## src/rtl/upc_pkg.sv

```systemverilog
// Shared UPC types, catalog codes and entry FSM states.
// UPC_PARITY_EN adds a fourth, even-parity bit to each entry.
package upc_pkg;

    typedef logic [2:0] upc_t;

    localparam upc_t UPC_SIAMESE = 3'b000;
    localparam upc_t UPC_PERSIAN = 3'b001;
    localparam upc_t UPC_COON    = 3'b011;
    localparam upc_t UPC_FOLD    = 3'b100;
    localparam upc_t UPC_BENGAL  = 3'b101;
    localparam upc_t UPC_RAGDOLL = 3'b110;

`ifdef UPC_PARITY_EN
    localparam int unsigned N_BITS = 4;
`else
    localparam int unsigned N_BITS = 3;
`endif

    typedef enum logic [1:0] {
        ST_IDLE,
        ST_COLLECT,
        ST_CHECK
    } entry_state_t;

    function automatic logic is_cat(input upc_t code);
        logic hit;
        case (code)
            UPC_SIAMESE, UPC_PERSIAN, UPC_COON,
            UPC_FOLD, UPC_BENGAL, UPC_RAGDOLL: hit = 1'b1;
            default:                           hit = 1'b0;
        endcase
        return hit;
    endfunction

endpackage

```

## src/rtl/strobe_edge.sv

```systemverilog
// Rising-edge detector for the entry key; the register resets high so a key
// held through reset is not seen as a press.
module strobe_edge (
    input  logic clk,
    input  logic reset_n,
    input  logic strobe_i,
    output logic edge_o
);

    logic strobe_q;

    always_ff @(posedge clk) begin
        if (!reset_n) begin
            strobe_q <= 1'b1;
        end else begin
            strobe_q <= strobe_i;
        end
    end

    assign edge_o = strobe_i & ~strobe_q;

endmodule

```

## src/rtl/upc_entry.sv

```systemverilog
// Serial UPC entry: MSB-first bit collection, inter-bit timeout and catalog
// check. Define UPC_PARITY_EN to collect and verify a trailing parity bit.
module upc_entry
    import upc_pkg::*;
#(
    parameter int unsigned TIMEOUT_CYCLES = 50_000_000
) (
    input  logic       clk,
    input  logic       reset_n,
    input  logic       bit_in,
    input  logic       strobe,
    output logic [2:0] upc,
    output logic       upc_valid,
    output logic       upc_error,
    output logic       busy
);

    localparam int unsigned TW = (TIMEOUT_CYCLES > 1) ? $clog2(TIMEOUT_CYCLES) : 1;
    localparam int unsigned CW = 3;

    entry_state_t        state_q, state_d;
    logic [N_BITS-1:0]   shift_q, shift_d;
    logic [CW-1:0]       count_q, count_d;
    logic [TW-1:0]       timer_q, timer_d;
    upc_t                upc_q, upc_d;
    logic                valid_q, valid_d;
    logic                error_q, error_d;
    logic                busy_q, busy_d;
    logic                strobe_rise;
    upc_t                code;
    logic                code_ok;

    strobe_edge u_strobe_edge (
        .clk      (clk),
        .reset_n  (reset_n),
        .strobe_i (strobe),
        .edge_o   (strobe_rise)
    );

`ifdef UPC_PARITY_EN
    assign code    = shift_q[3:1];
    assign code_ok = is_cat(code) && (shift_q[0] == ^code);
`else
    assign code    = shift_q;
    assign code_ok = is_cat(code);
`endif

    always_ff @(posedge clk) begin
        if (!reset_n) begin
            state_q <= ST_IDLE;
            shift_q <= '0;
            count_q <= '0;
            timer_q <= '0;
            upc_q   <= '0;
            valid_q <= 1'b0;
            error_q <= 1'b0;
            busy_q  <= 1'b0;
        end else begin
            state_q <= state_d;
            shift_q <= shift_d;
            count_q <= count_d;
            timer_q <= timer_d;
            upc_q   <= upc_d;
            valid_q <= valid_d;
            error_q <= error_d;
            busy_q  <= busy_d;
        end
    end

    always_comb begin
        state_d = state_q;
        shift_d = shift_q;
        count_d = count_q;
        timer_d = timer_q;
        upc_d   = upc_q;
        valid_d = 1'b0;
        error_d = 1'b0;

        case (state_q)
            ST_IDLE: begin
                timer_d = '0;
                count_d = '0;
                if (strobe_rise) begin
                    shift_d = {{(N_BITS-1){1'b0}}, bit_in};
                    count_d = CW'(1);
                    state_d = ST_COLLECT;
                end
            end
            ST_COLLECT: begin
                // An edge on the threshold cycle takes priority over the timeout.
                if (strobe_rise) begin
                    shift_d = {shift_q[N_BITS-2:0], bit_in};
                    count_d = count_q + CW'(1);
                    timer_d = '0;
                    if (count_q == CW'(N_BITS - 1)) begin
                        state_d = ST_CHECK;
                    end
                end else if (timer_q == TW'(TIMEOUT_CYCLES - 1)) begin
                    error_d = 1'b1;
                    count_d = '0;
                    timer_d = '0;
                    state_d = ST_IDLE;
                end else begin
                    timer_d = timer_q + TW'(1);
                end
            end
            ST_CHECK: begin
                count_d = '0;
                if (code_ok) begin
                    upc_d   = code;
                    valid_d = 1'b1;
                end else begin
                    error_d = 1'b1;
                end
                state_d = ST_IDLE;
            end
            default: begin
                state_d = ST_IDLE;
                count_d = '0;
                timer_d = '0;
            end
        endcase

        busy_d = (state_d != ST_IDLE);
    end

    assign upc       = upc_q;
    assign upc_valid = valid_q;
    assign upc_error = error_q;
    assign busy      = busy_q;

endmodule
```

## config.mk

```make
export PLATFORM = asap7
export DESIGN_NAME = upc_entry
export DESIGN_NICKNAME = d
export VERILOG_FILES = /design/src/rtl/upc_pkg.sv /design/src/rtl/strobe_edge.sv /design/src/rtl/upc_entry.sv
export SDC_FILE = /design/constraint.sdc
export NUM_CORES = 1
export LEC_CHECK = 0
export ABC_AREA = 1
export BUFFER_PORTS_ARGS = -buffer_cell BUFx2_ASAP7_75t_R
export CAP_MARGIN = 10
export CORE_ASPECT_RATIO = 0.75
export CORE_MARGIN = 2
export CORE_UTILIZATION = 55
export CORNER = TC
export CTS_CLUSTER_DIAMETER = 15
export DETAILED_ROUTE_END_ITERATION = 10
export PLACE_DENSITY = 0.86
export RECOVER_POWER = 50
export SYNTH_ARGS = -nofsm -noshare
export SYNTH_HDL_FRONTEND = slang
export SYNTH_HIERARCHICAL = 1
export SYNTH_MINIMUM_KEEP_SIZE = 0
export SYNTH_SLANG_ARGS = --single-unit
```

## constraint.sdc

```tcl
# times in ps, capacitances in fF
create_clock -name clk -period 290 [get_ports clk]
set_input_delay 43.5 -clock clk [delete_from_list [all_inputs] [get_ports clk]]
set_output_delay 43.5 -clock clk [all_outputs]
set_load 0.5 [all_outputs]
```

== Word-level counts from Yosys, hierarchy flattened ==
Index checks and enable logic that the tools add are counted.
Operators by class
  add/subtract/negate cells: 2
  multipliers: 0
  div/mod/pow operators: 0
  $lt $le $gt $ge: 0
  eq/ne operators: 12
  shifts and indexed selects: 0
  muxes and demuxes: 21
  bitwise gates (word level): 2
  reductions and logical operators: 8
Operators by type and width (count)
  $mux W26: 2
  $pmux W26 S2: 1
  $add A26 B1 Y26 const B: 1
  $eq A26 B26 Y1 const B: 1
  $mux W3: 4
  $pmux W3 S2: 2
  $eq A3 B3 Y1 const B: 3
  $mux W2: 4
  $eq A3 B2 Y1 const B: 2
  $mux W1: 6
  $reduce_or A6 Y1: 1
  $ne A2 B2 Y1 const B: 2
  $pmux W2 S2: 1
  $reduce_and A2 Y1: 2
  $reduce_bool A2 Y1: 2
  $add A3 B1 Y3 const B: 1
  $eq A3 B1 Y1 const B: 1
  $logic_not A3 Y1: 1
  $ne A3 B3 Y1 const B: 1
  $reduce_and A3 Y1: 1
  $eq A2 B1 Y1 const B: 1
  $eq A2 B2 Y1 const B: 1
  $logic_not A2 Y1: 1
  $pmux W1 S2: 1
  2 further kinds: 2
Word-level totals
  flip-flop bits (word level): 41
  bits in latches: 0
  memory bits (writable): 0
  memory bits (read-only): 0
  output and inout port bits: 6
  logic and storage cells: 54
  memories kept: 0

== Depth between registers and ports, before layout ==
Gate-level depths: netlist of the first run.
  depth in word-level cells: 5
  depth in mapped cells: 10
  mapped depth without buffers: 9

== Cells and area by module ==
Netlist of the first run, hierarchy kept.
Modules (own cells, without submodules)
  upc_entry: instances 1, cells each 263, area an instance 34.321 sq um, sequential area each 11.664 sq um
  strobe_edge: instances 1, cells each 4, area an instance 0.642 sq um, sequential area each 0.292 sq um

== Least setup slack after synthesis of the first run ==
No wires, ideal clock.
  path kind: register to register
  from: register timer_q[17]
  to: register timer_q[0]
  arrival: 261.7 ps
  required time: 269.8 ps
  slack: 8.1 ps
  cell stages (with the launch flop): 10
  path buffers: 1
  cell sequence: DFFHQNx1 INVx2 NAND2x1 NOR2x1 NAND2x1 NOR3x1 AOI21x1 OAI21x1 BUFx12f NOR2x2
On the way
  cells in the longest elaborated chain, start to end: 4
Ends and longest elaborated chain
  start: declaration: RTL line upc_entry.sv:24  | logic [TW-1:0] timer_q, timer_d;
  start signal: assignment: RTL line upc_entry.sv:62  | timer_q <= timer_d;
  $eq A26 B26 Y1: RTL line upc_entry.sv:98  | end else if (timer_q == TW'(TIMEOUT_CYCLES - 1)) begin
  $mux W26: RTL line upc_entry.sv:98
  $mux W26: RTL line upc_entry.sv:91  | if (strobe_rise) begin
  $pmux W26 S2: RTL line upc_entry.sv:79  | case (state_q)
No other way between the ends.
A chain may end at the register's enable or synchronous reset.

== Final worst setup path of the first run ==
  from: register timer_q[10]
  to: register timer_q[23]
On the way
  cells in the longest elaborated chain, start to end: 4
  elaborated cells on any way between the ends: 5
  those cells by class: add/sub: 1; eq/ne: 1; mux: 3
Ends and longest elaborated chain (RTL line)
  $add A26 B1 Y26 or $eq A26 B26 Y1 (tied branches): upc_entry.sv:104, upc_entry.sv:98
  $mux W26 (*): upc_entry.sv:98
  $mux W26 (*): upc_entry.sv:91
  $pmux W26 S2 (*): upc_entry.sv:79
Mark *: on every way between the ends. The rest lies on a longest branch, timed or not.

==> flow_summary.html, run 1 <==
<table>
<tr><th>Metric</th><th>Value</th></tr>
<tr><th colspan="2">Critical path</th></tr>
<tr><td>CP endpoint kind</td><td>flip-flop</td></tr>
<tr><td>Buf/Inv on CP</td><td>1</td></tr>
<tr><td>Arrival time worst endpoint</td><td>320 ps</td></tr>
<tr><td>Cells along the critical path</td><td>NOR2x1 &gt; NAND2x1 &gt; NOR2x1 &gt; NAND2x1 &gt; INVx1 &gt; NAND2x1 &gt; XOR2x2 &gt; NOR2x2</td></tr>
<tr><td>Slowest CP cell</td><td>DFFHQNx1_ASAP7_75t_R</td></tr>
<tr><td>CP Max Fanout</td><td>4</td></tr>
<tr><td>Maximum single-stage delay on the critical path</td><td>77 ps</td></tr>
<tr><td>Data required time at the worst endpoint</td><td>333 ps</td></tr>
<tr><td>Setup Crit Path Kind</td><td>reg -&gt; reg</td></tr>
<tr><td>Cell repeated most along the worst path</td><td>NAND2x1_ASAP7_75t_R</td></tr>
<tr><td>Cell family contributing the most delay on the critical path</td><td>simple AND/OR/NAND/NOR gates</td></tr>
<tr><td>Element type at the critical path start</td><td>flip-flop</td></tr>
<tr><th colspan="2">Yosys</th></tr>
<tr><td>Distinct cells, synth</td><td>26</td></tr>
<tr><td>Post-synthesis share of cell area spent on full adders, half adders and majority gates</td><td>0%</td></tr>
<tr><td>Simple-gate area share of the yosys netlist</td><td>38.9%</td></tr>
<tr><td>Yosys reg bits</td><td>41</td></tr>
<tr><td>Biggest area contributors in the synthesized netlist</td><td>DFFHQNx1_ASAP7_75t_R 34%, NOR2x2_ASAP7_75t_R 9.6%, NAND2x1_ASAP7_75t_R 9.5%</td></tr>
<tr><td>Compound-Gate Fraction of Synth Area</td><td>11.5%</td></tr>
<tr><td>Dominant combinational cell family by area after synthesis</td><td>simple AND/OR/NAND/NOR gates</td></tr>
<tr><td>Post-synthesis cell type with the largest combined area</td><td>DFFHQNx1_ASAP7_75t_R</td></tr>
<tr><td>Area fraction of the dominant cell type after synthesis</td><td>34.2%</td></tr>
<tr><td>Synth Instances</td><td>267</td></tr>
<tr><td>Synthesized area divided by synthesized cell count</td><td>0.131 um^2</td></tr>
<tr><td>Sequential element share of the synthesized area</td><td>34.2%</td></tr>
<tr><td>Synthesized-area fraction occupied by xor and xnor cells</td><td>8.26%</td></tr>
<tr><td>Post-synthesis cell area</td><td>35.0 um^2</td></tr>
<tr><td>Yosys warnings</td><td>33</td></tr>
<tr><td>Post-synthesis net count</td><td>271</td></tr>
<tr><th colspan="2">Status</th></tr>
<tr><td>Status</td><td>finished clean</td></tr>
<tr><th colspan="2">Job</th></tr>
<tr><td>Max-cap viol count</td><td>0</td></tr>
<tr><th colspan="2">Place</th></tr>
<tr><td>Final weighted congestion in routability-driven placement</td><td>0.566</td></tr>
<tr><td>Port-buffer cells</td><td>9</td></tr>
<tr><td>Number of placed instances, taps included</td><td>331</td></tr>
<tr><td>Detail Placement HPWL</td><td>413 um</td></tr>
<tr><th colspan="2">Route</th></tr>
<tr><td>Vias per std cell</td><td>6.35</td></tr>
<tr><td>Drt first-iter violations</td><td>28</td></tr>
<tr><td>Average wire per standard cell</td><td>1.54 um</td></tr>
<tr><td>Antenna viol nets, final</td><td>0</td></tr>
<tr><td>Aggregate routed wire length</td><td>525 um</td></tr>
<tr><td>M4 Routed Length</td><td>49 um</td></tr>
<tr><td>Vias post-DR</td><td>2,170</td></tr>
<tr><td>Routed length on M3</td><td>222 um</td></tr>
<tr><td>Number of search-and-repair iterations in the first detailed-routing pass</td><td>4</td></tr>
<tr><td>Drc violations</td><td>0</td></tr>
<tr><td>Sum of routed wire segments on M2</td><td>238 um</td></tr>
<tr><th colspan="2">Power</th></tr>
<tr><td>Switching share of total power</td><td>24.2%</td></tr>
<tr><td>Combinational group share of total power</td><td>4.7%</td></tr>
<tr><td>Share of total power in sequential cells</td><td>63.7%</td></tr>
<tr><td>P_leak</td><td>0.0334 uW</td></tr>
<tr><td>Switching component of the power</td><td>63.7 uW</td></tr>
<tr><td>Largest voltage drop on the vdd net</td><td>0.00168 V</td></tr>
<tr><td>Clk pwr share</td><td>31.7%</td></tr>
<tr><td>Power density over the cells</td><td>6920 mW/mm^2</td></tr>
<tr><td>Internal power</td><td>200 uW</td></tr>
<tr><th colspan="2">Die</th></tr>
<tr><td>I/O pin total</td><td>10</td></tr>
<tr><td>Horizontal die dimension</td><td>13.2 um</td></tr>
<tr><td>Area of the core</td><td>59.1 um^2</td></tr>
<tr><td>Die Outline Area</td><td>144 um^2</td></tr>
<tr><td>Count of standard-cell rows</td><td>24</td></tr>
<tr><td>Y dimension of the die</td><td>10.9 um</td></tr>
<tr><td>Starting Density</td><td>59.1%</td></tr>
<tr><th colspan="2">Timing</th></tr>
<tr><td>Tmin final</td><td>278 ps</td></tr>
<tr><td>Setup TNS</td><td>0 ps</td></tr>
<tr><td>Final setup skew</td><td>5.34 ps</td></tr>
<tr><td>Final number of setup-violating endpoints</td><td>0</td></tr>
<tr><td>Final Cycle Share</td><td>95.8%</td></tr>
<tr><td>RSZ-0062 raised after global routing</td><td>no</td></tr>
<tr><td>Final count of pins violating max slew</td><td>0</td></tr>
<tr><td>Final-report hold violation count</td><td>0</td></tr>
<tr><td>Worst rel slew slack</td><td>72.4%</td></tr>
<tr><td>Highest achievable clock rate</td><td>3600 MHz</td></tr>
<tr><td>Slew of the pin with the lowest slew margin</td><td>88.3 ps</td></tr>
<tr><th colspan="2">Final layout</th></tr>
<tr><td>Post-layout net count</td><td>297</td></tr>
<tr><td>Commonest non-fill, non-tap cells in the layout</td><td>41 x DFFHQNx1_ASAP7_75t_R, 38 x NAND2x1_ASAP7_75t_R, 34 x INVx1_ASAP7_75t_R, 34 x NOR2x1_ASAP7_75t_R, 23 x NOR2x2_ASAP7_75t_R</td></tr>
<tr><td>Filler-free cell count of the finished design</td><td>342</td></tr>
<tr><td>Fraction of layout instances using a drive strength above 1</td><td>33.3%</td></tr>
<tr><td># diodes</td><td>0</td></tr>
<tr><td>Area Overhead vs Synth</td><td>9.05%</td></tr>
<tr><td>Filler cell count</td><td>278</td></tr>
<tr><td>Commonest non-fill, non-tap cell in the layout</td><td>DFFHQNx1_ASAP7_75t_R</td></tr>
<tr><td>Share of the core filled with cells</td><td>64.5%</td></tr>
<tr><th colspan="2">Clock network</th></tr>
<tr><td>Root buf cell</td><td>BUFx2_ASAP7_75t_R</td></tr>
<tr><td>Maximum level of the CTS H-tree</td><td>2</td></tr>
<tr><td>TritonCTS clock tree</td><td>built</td></tr>
<tr><td>Clock input transition at the sequential cells of the worst setup and hold paths</td><td>38 ps</td></tr>
<tr><td>CTS sink count</td><td>41</td></tr>
<tr><td>Number of buffers inserted during clock tree synthesis</td><td>5</td></tr>
<tr><td>Source-to-sink clock delay at the later pin of the worst-skew pair</td><td>57 ps</td></tr>
<tr><td>Maximum buffer depth of the clock tree</td><td>2</td></tr>
<tr><td>Post-CTS setup-driven buffer insertion count</td><td>0</td></tr>
<tr><th colspan="2">Global route</th></tr>
<tr><td>First-pass GRT wire length</td><td>882 um</td></tr>
<tr><td>Overall fraction of global-route tracks in use</td><td>4.64%</td></tr>
<tr><td>Pin count of the biggest net entering global routing</td><td>20</td></tr>
<tr><td>Overall overflow remaining after global route</td><td>0</td></tr>
<tr><td>Vias in the first global route</td><td>1,910</td></tr>
<tr><th colspan="2">Worst hold path</th></tr>
<tr><td>Min-delay worst type</td><td>in -&gt; reg</td></tr>
</table>
[through the flow]
stage | hold slack [ps] | setup WS [ps] | area (um^2) | power [uW]
final | 15.6 | 12.1 | 38.1 | 264
after global routing | 11.4 | 4.39 | 38.1 | 271
after CTS | 1.65 | 6.56 | 37.9 | 264
after detailed placement | 53.8 | 11.3 | 37.2 | 187
after global placement | 52.9 | 17.2 | 37.2 | 187
after floorplan | 38.5 | 8.07 | 35.0 | 186
[Yosys cell counts]
cell type and number:
OA21x2_ASAP7_75t_R 9, NAND3x1_ASAP7_75t_R 5, BUFx6f_ASAP7_75t_R 2, OAI21x1_ASAP7_75t_R 7, BUFx12f_ASAP7_75t_R 2, AO22x1_ASAP7_75t_R 2, AOI21x1_ASAP7_75t_R 8, XOR2x2_ASAP7_75t_R 14
NOR2x1_ASAP7_75t_R 34, NAND2x1_ASAP7_75t_R 38, NOR3x1_ASAP7_75t_R 4, NAND2x2_ASAP7_75t_R 3, NOR2x2_ASAP7_75t_R 23, INVx2_ASAP7_75t_R 3, DFFHQNx1_ASAP7_75t_R 41, BUFx2_ASAP7_75t_R 1
XNOR2x2_ASAP7_75t_R 4, OR2x2_ASAP7_75t_R 1, AND2x4_ASAP7_75t_R 2, INVx1_ASAP7_75t_R 33, AND2x2_ASAP7_75t_R 6, OR3x1_ASAP7_75t_R 1, AO21x1_ASAP7_75t_R 11, OR4x1_ASAP7_75t_R 2
AND3x1_ASAP7_75t_R 10, OA211x2_ASAP7_75t_R 1
[registers in the layout, indices dropped and copies added (netlist names)]
name	cells
count_q	3
upc	3
upc_valid	1
state_q	2
code	3
timer_q	26
u_strobe_edge/strobe_q	1
busy	1
upc_error	1
[power by group through the flow]
stage,clock network (uW),registers (uW),logic [uW]
floorplan,0,175,10.4
global placement,0,176,11.8
detailed placement,0,176,11.8
CTS,84.4,168,12.0
global route,90.3,168,12.9
finish,83.5,168,12.4
[cell families (layout without fill, tap and decap cells)]
group,Yosys count,count (layout)
AOI/OAI and AO/OA,38,38
DFF,41,41
buffers and inverters,41,68
and+or+nand+nor,129,129
xor gates and xnor gates,18,18
[tightest hold or removal path: cells and delay by family]
| kind | cells | cell delay (ps) |
|---|---|---|
| buffers and inverters | 3 | 42 |
| AND/OR/NAND/NOR | 1 | 6 |
[routing by layer]
| metal | track usage, % | up-vias | share of wire (%) |
|---|---|---|---|
| M1 | - | 875 | - |
| M2 | 12.2 | 1154 | 45 |
| M3 | 7.42 | 119 | 42 |
| M4 | 1.71 | 22 | 9.3 |
| M5 | 1.31 | 0 | 2.5 |
| M6 | 0 | 0 | 0 |
| M7 | 0 | - | 0 |
[final timing paths]
check	start	endpoint	slack, ps	cells after the start
hold reg to reg	upc[1]	upc[1]	52	1
hold / removal	strobe	u_strobe_edge/strobe_q	16	4
setup reg to reg	timer_q[10]	timer_q[23]	12	8
setup / recovery	timer_q[10]	timer_q[23]	12	8
[area by class of cell]
| type | instances | area, um^2 | share of cell area (%) |
|---|---|---|---|
| clock buffers | 7 | 0.554 | 1.45 |
| clock inverters | 1 | 0.0729 | 0.191 |
| inverters | 36 | 1.60 | 4.21 |
| multi-input cells | 185 | 20.6 | 54.0 |
| flip-flops and latches | 41 | 12.0 | 31.4 |
| well taps | 48 | 1.40 | 3.67 |
| repair buffers | 24 | 1.97 | 5.16 |
[what timing repair did]
| item | CTS | global route |
|---|---|---|
| gates resized for setup | 0 | 1 |
| endpoints found under the hold margin | 1 | 2 |
| endpoints found under the setup margin | 0 | 1 |
| hold buffers | 1 | 2 |
Note: power is estimated with default switching activity, not from simulation.
==> run 2, diff against run 1 <==
--- a/config.mk
+++ b/config.mk
@@ -15,7 +15,6 @@
 export CTS_CLUSTER_DIAMETER = 15
 export DETAILED_ROUTE_END_ITERATION = 10
 export PLACE_DENSITY = 0.86
-export RECOVER_POWER = 50
 export SYNTH_ARGS = -nofsm -noshare
 export SYNTH_HDL_FRONTEND = slang
 export SYNTH_HIERARCHICAL = 1
==> constraint.sdc (replaced) <==
# times in ps, capacitances in fF
create_clock -name clk -period 290 [get_ports clk]
set_input_delay 43.5 -clock clk [delete_from_list [all_inputs] [get_ports clk]]
set_output_delay 43.5 -clock clk [all_outputs]
set_load 2 [all_outputs]
==> run 2 against run 1 <==
Core utilization rose by 0.15 points; global-route usage is the same; combinational power about the same; register-to-register slack gained 2 ps; worst setup slack better by 1.8 ps; die area unchanged; critical endpoint unchanged; critical path type unchanged; final area grew 0.23%; via count shrank 0.69%.
==> flow_summary.html, run 2 (synthesis results as in run 1) <==
<table>
<tr><th>Metric</th><th>Value</th></tr>
<tr><th colspan="2">Route</th></tr>
<tr><td>Number of search-and-repair iterations in the first detailed-routing pass</td><td>4</td></tr>
<tr><td>Drt first-iter violations</td><td>31</td></tr>
<tr><td>Vias post-DR</td><td>2,155</td></tr>
<tr><td>Average wire per standard cell</td><td>1.53 um</td></tr>
<tr><td>Antenna viol nets, final</td><td>0</td></tr>
<tr><td>Drc violations</td><td>0</td></tr>
<tr><td>Aggregate routed wire length</td><td>522 um</td></tr>
<tr><td>Vias per std cell</td><td>6.30</td></tr>
<tr><th colspan="2">Clock network</th></tr>
<tr><td>Clock input transition at the sequential cells of the worst setup and hold paths</td><td>37 ps</td></tr>
<tr><td>Post-CTS setup-driven buffer insertion count</td><td>0</td></tr>
<tr><td>Source-to-sink clock delay at the later pin of the worst-skew pair</td><td>57 ps</td></tr>
<tr><td>Maximum buffer depth of the clock tree</td><td>2</td></tr>
<tr><td>TritonCTS clock tree</td><td>built</td></tr>
<tr><td>Maximum level of the CTS H-tree</td><td>2</td></tr>
<tr><td>Root buf cell</td><td>BUFx2_ASAP7_75t_R</td></tr>
<tr><td>Number of buffers inserted during clock tree synthesis</td><td>5</td></tr>
<tr><td>CTS sink count</td><td>41</td></tr>
<tr><th colspan="2">Power</th></tr>
<tr><td>Largest voltage drop on the vdd net</td><td>0.00168 V</td></tr>
<tr><td>Power density over the cells</td><td>6900 mW/mm^2</td></tr>
<tr><td>P_leak</td><td>0.0337 uW</td></tr>
<tr><th colspan="2">Critical path</th></tr>
<tr><td>Setup Crit Path Kind</td><td>reg -&gt; reg</td></tr>
<tr><td>Arrival time worst endpoint</td><td>318 ps</td></tr>
<tr><td>Maximum single-stage delay on the critical path</td><td>77 ps</td></tr>
<tr><td>Cells along the critical path</td><td>NOR2x1 &gt; NAND2x1 &gt; NOR2x1 &gt; NAND2x1 &gt; INVx1 &gt; NAND2x1 &gt; XOR2x2 &gt; NOR2x2</td></tr>
<tr><td>Cell repeated most along the worst path</td><td>NAND2x1_ASAP7_75t_R</td></tr>
<tr><td>Flop-to-flop setup slack</td><td>14 ps</td></tr>
<tr><td>Slowest CP cell</td><td>DFFHQNx1_ASAP7_75t_R</td></tr>
<tr><td>CP Max Fanout</td><td>4</td></tr>
<tr><td>CP endpoint kind</td><td>flip-flop</td></tr>
<tr><td>Data required time at the worst endpoint</td><td>332 ps</td></tr>
<tr><td>Element type at the critical path start</td><td>flip-flop</td></tr>
<tr><th colspan="2">Place</th></tr>
<tr><td>Port-buffer cells</td><td>9</td></tr>
<tr><td>Detail Placement HPWL</td><td>413 um</td></tr>
<tr><td>Final weighted congestion in routability-driven placement</td><td>0.566</td></tr>
<tr><td>Area of placed instances</td><td>37.2 um^2</td></tr>
<tr><th colspan="2">Final layout</th></tr>
<tr><td>Commonest non-fill, non-tap cells in the layout</td><td>41 x DFFHQNx1_ASAP7_75t_R, 38 x NAND2x1_ASAP7_75t_R, 34 x NOR2x1_ASAP7_75t_R</td></tr>
<tr><td>Max reg flops</td><td>26</td></tr>
<tr><td>Post-layout net count</td><td>297</td></tr>
<tr><td>Most flop-heavy register</td><td>timer_q</td></tr>
<tr><td>Final instance area</td><td>38.2 um^2</td></tr>
<tr><td>Commonest non-fill, non-tap cell in the layout</td><td>DFFHQNx1_ASAP7_75t_R</td></tr>
<tr><td>Filler cell count</td><td>277</td></tr>
<tr><td>Fraction of layout instances using a drive strength above 1</td><td>33.7%</td></tr>
<tr><td># diodes</td><td>0</td></tr>
<tr><td>Area Overhead vs Synth</td><td>9.30%</td></tr>
<tr><th colspan="2">Die</th></tr>
<tr><td>Horizontal die dimension</td><td>13.2 um</td></tr>
<tr><td>Count of standard-cell rows</td><td>24</td></tr>
<tr><td>I/O pin total</td><td>10</td></tr>
<tr><td>Area of the core</td><td>59.1 um^2</td></tr>
<tr><td>Y dimension of the die</td><td>10.9 um</td></tr>
<tr><td>Die Outline Area</td><td>144 um^2</td></tr>
<tr><td>Starting Density</td><td>59.1%</td></tr>
<tr><th colspan="2">Job</th></tr>
<tr><td>Max-cap viol count</td><td>0</td></tr>
<tr><th colspan="2">Global route</th></tr>
<tr><td>First-pass GRT wire length</td><td>882 um</td></tr>
<tr><td>Pin count of the biggest net entering global routing</td><td>20</td></tr>
<tr><td>Overall overflow remaining after global route</td><td>0</td></tr>
<tr><td>Overall fraction of global-route tracks in use</td><td>4.64%</td></tr>
<tr><td>Vias in the first global route</td><td>1,910</td></tr>
<tr><th colspan="2">Timing</th></tr>
<tr><td>Tmin final</td><td>276 ps</td></tr>
<tr><td>Setup TNS</td><td>0 ps</td></tr>
<tr><td>Slew of the pin with the lowest slew margin</td><td>88.1 ps</td></tr>
<tr><td>Final Cycle Share</td><td>95.2%</td></tr>
<tr><td>Final number of setup-violating endpoints</td><td>0</td></tr>
<tr><td>Final setup skew</td><td>5.38 ps</td></tr>
<tr><td>RSZ-0062 raised after global routing</td><td>no</td></tr>
<tr><td>Worst rel slew slack</td><td>72.5%</td></tr>
<tr><td>Highest achievable clock rate</td><td>3620 MHz</td></tr>
<tr><td>Final count of pins violating max slew</td><td>0</td></tr>
<tr><td>Final-report hold violation count</td><td>0</td></tr>
<tr><th colspan="2">Status</th></tr>
<tr><td>Status</td><td>finished clean</td></tr>
<tr><th colspan="2">Worst hold path</th></tr>
<tr><td>Min-delay worst type</td><td>in -&gt; reg</td></tr>
</table>
## run 2: routing by layer
metal  vias to the layer above  wire, um  track usage [%]
M1                         875         -                -
M2                        1148       240             12.2
M3                         110       222             7.42
M4                          22        45             1.71
M5                           0        14             1.31
M6                           0         0                0
M7                           -         0                0
## run 2: final timing paths
path,from,cells after the start,end
setup / recovery,timer_q[10],8,timer_q[23]
hold / removal,strobe,4,u_strobe_edge/strobe_q
setup reg to reg,timer_q[10],8,timer_q[23]
hold reg to reg,upc[1],1,upc[1]
## run 2: worst max-delay path, delay by kind of cell, from the launching register on
| kind | cells | cell delay [ps] |
|---|---|---|
| AND/OR/NAND/NOR | 6 | 135 |
| flip-flops | 1 | 77 |
| XOR/XNOR | 1 | 36 |
| buffers and inverters | 1 | 13 |
## run 2: layout make-up
| class | instances | area (um^2) | share of cell area (%) |
|---|---|---|---|
| clock buffers | 7 | 0.554 | 1.45 |
| clock inverters | 1 | 0.0729 | 0.191 |
| inverters | 36 | 1.62 | 4.24 |
| multi-input cells | 185 | 20.6 | 54.0 |
| flip-flops and latches | 41 | 12.0 | 31.3 |
| well taps | 48 | 1.40 | 3.66 |
| repair buffers | 24 | 1.98 | 5.19 |
## run 2: per-stage QoR
| stage | instances | utilization [%] | total power (uW) | worst slack [ps] | hold WS [ps] |
|---|---|---|---|---|---|
| floorplan | 267 | - | 186 | 8.07 | 38.5 |
| global placement | 331 | 63.0 | 187 | 17.2 | 52.9 |
| detailed placement | 331 | 63.0 | 187 | 11.3 | 53.8 |
| CTS | 340 | 64.2 | 264 | 6.56 | 1.65 |
| global route | 342 | 64.6 | 271 | 4.37 | 11.4 |
| finish | 342 | 64.6 | 264 | 13.9 | 15.6 |
## run 2: repair_timing
| action | in CTS | in global routing |
|---|---|---|
| gates resized for setup | 0 | 1 |
| endpoints found under the setup margin | 0 | 1 |
| endpoints found under the hold margin | 1 | 2 |
| hold buffers | 1 | 2 |
## run 2: report_power, final
| part | internal (uW) | leakage (uW) | switching [uW] |
|---|---|---|---|
| Combinational | 4.60 | 0.0241 | 7.96 |
| Clock | 28.5 | 0.000622 | 54.6 |
| Sequential | 167 | 0.00898 | 0.912 |
| Total | 200 | 0.0337 | 63.5 |
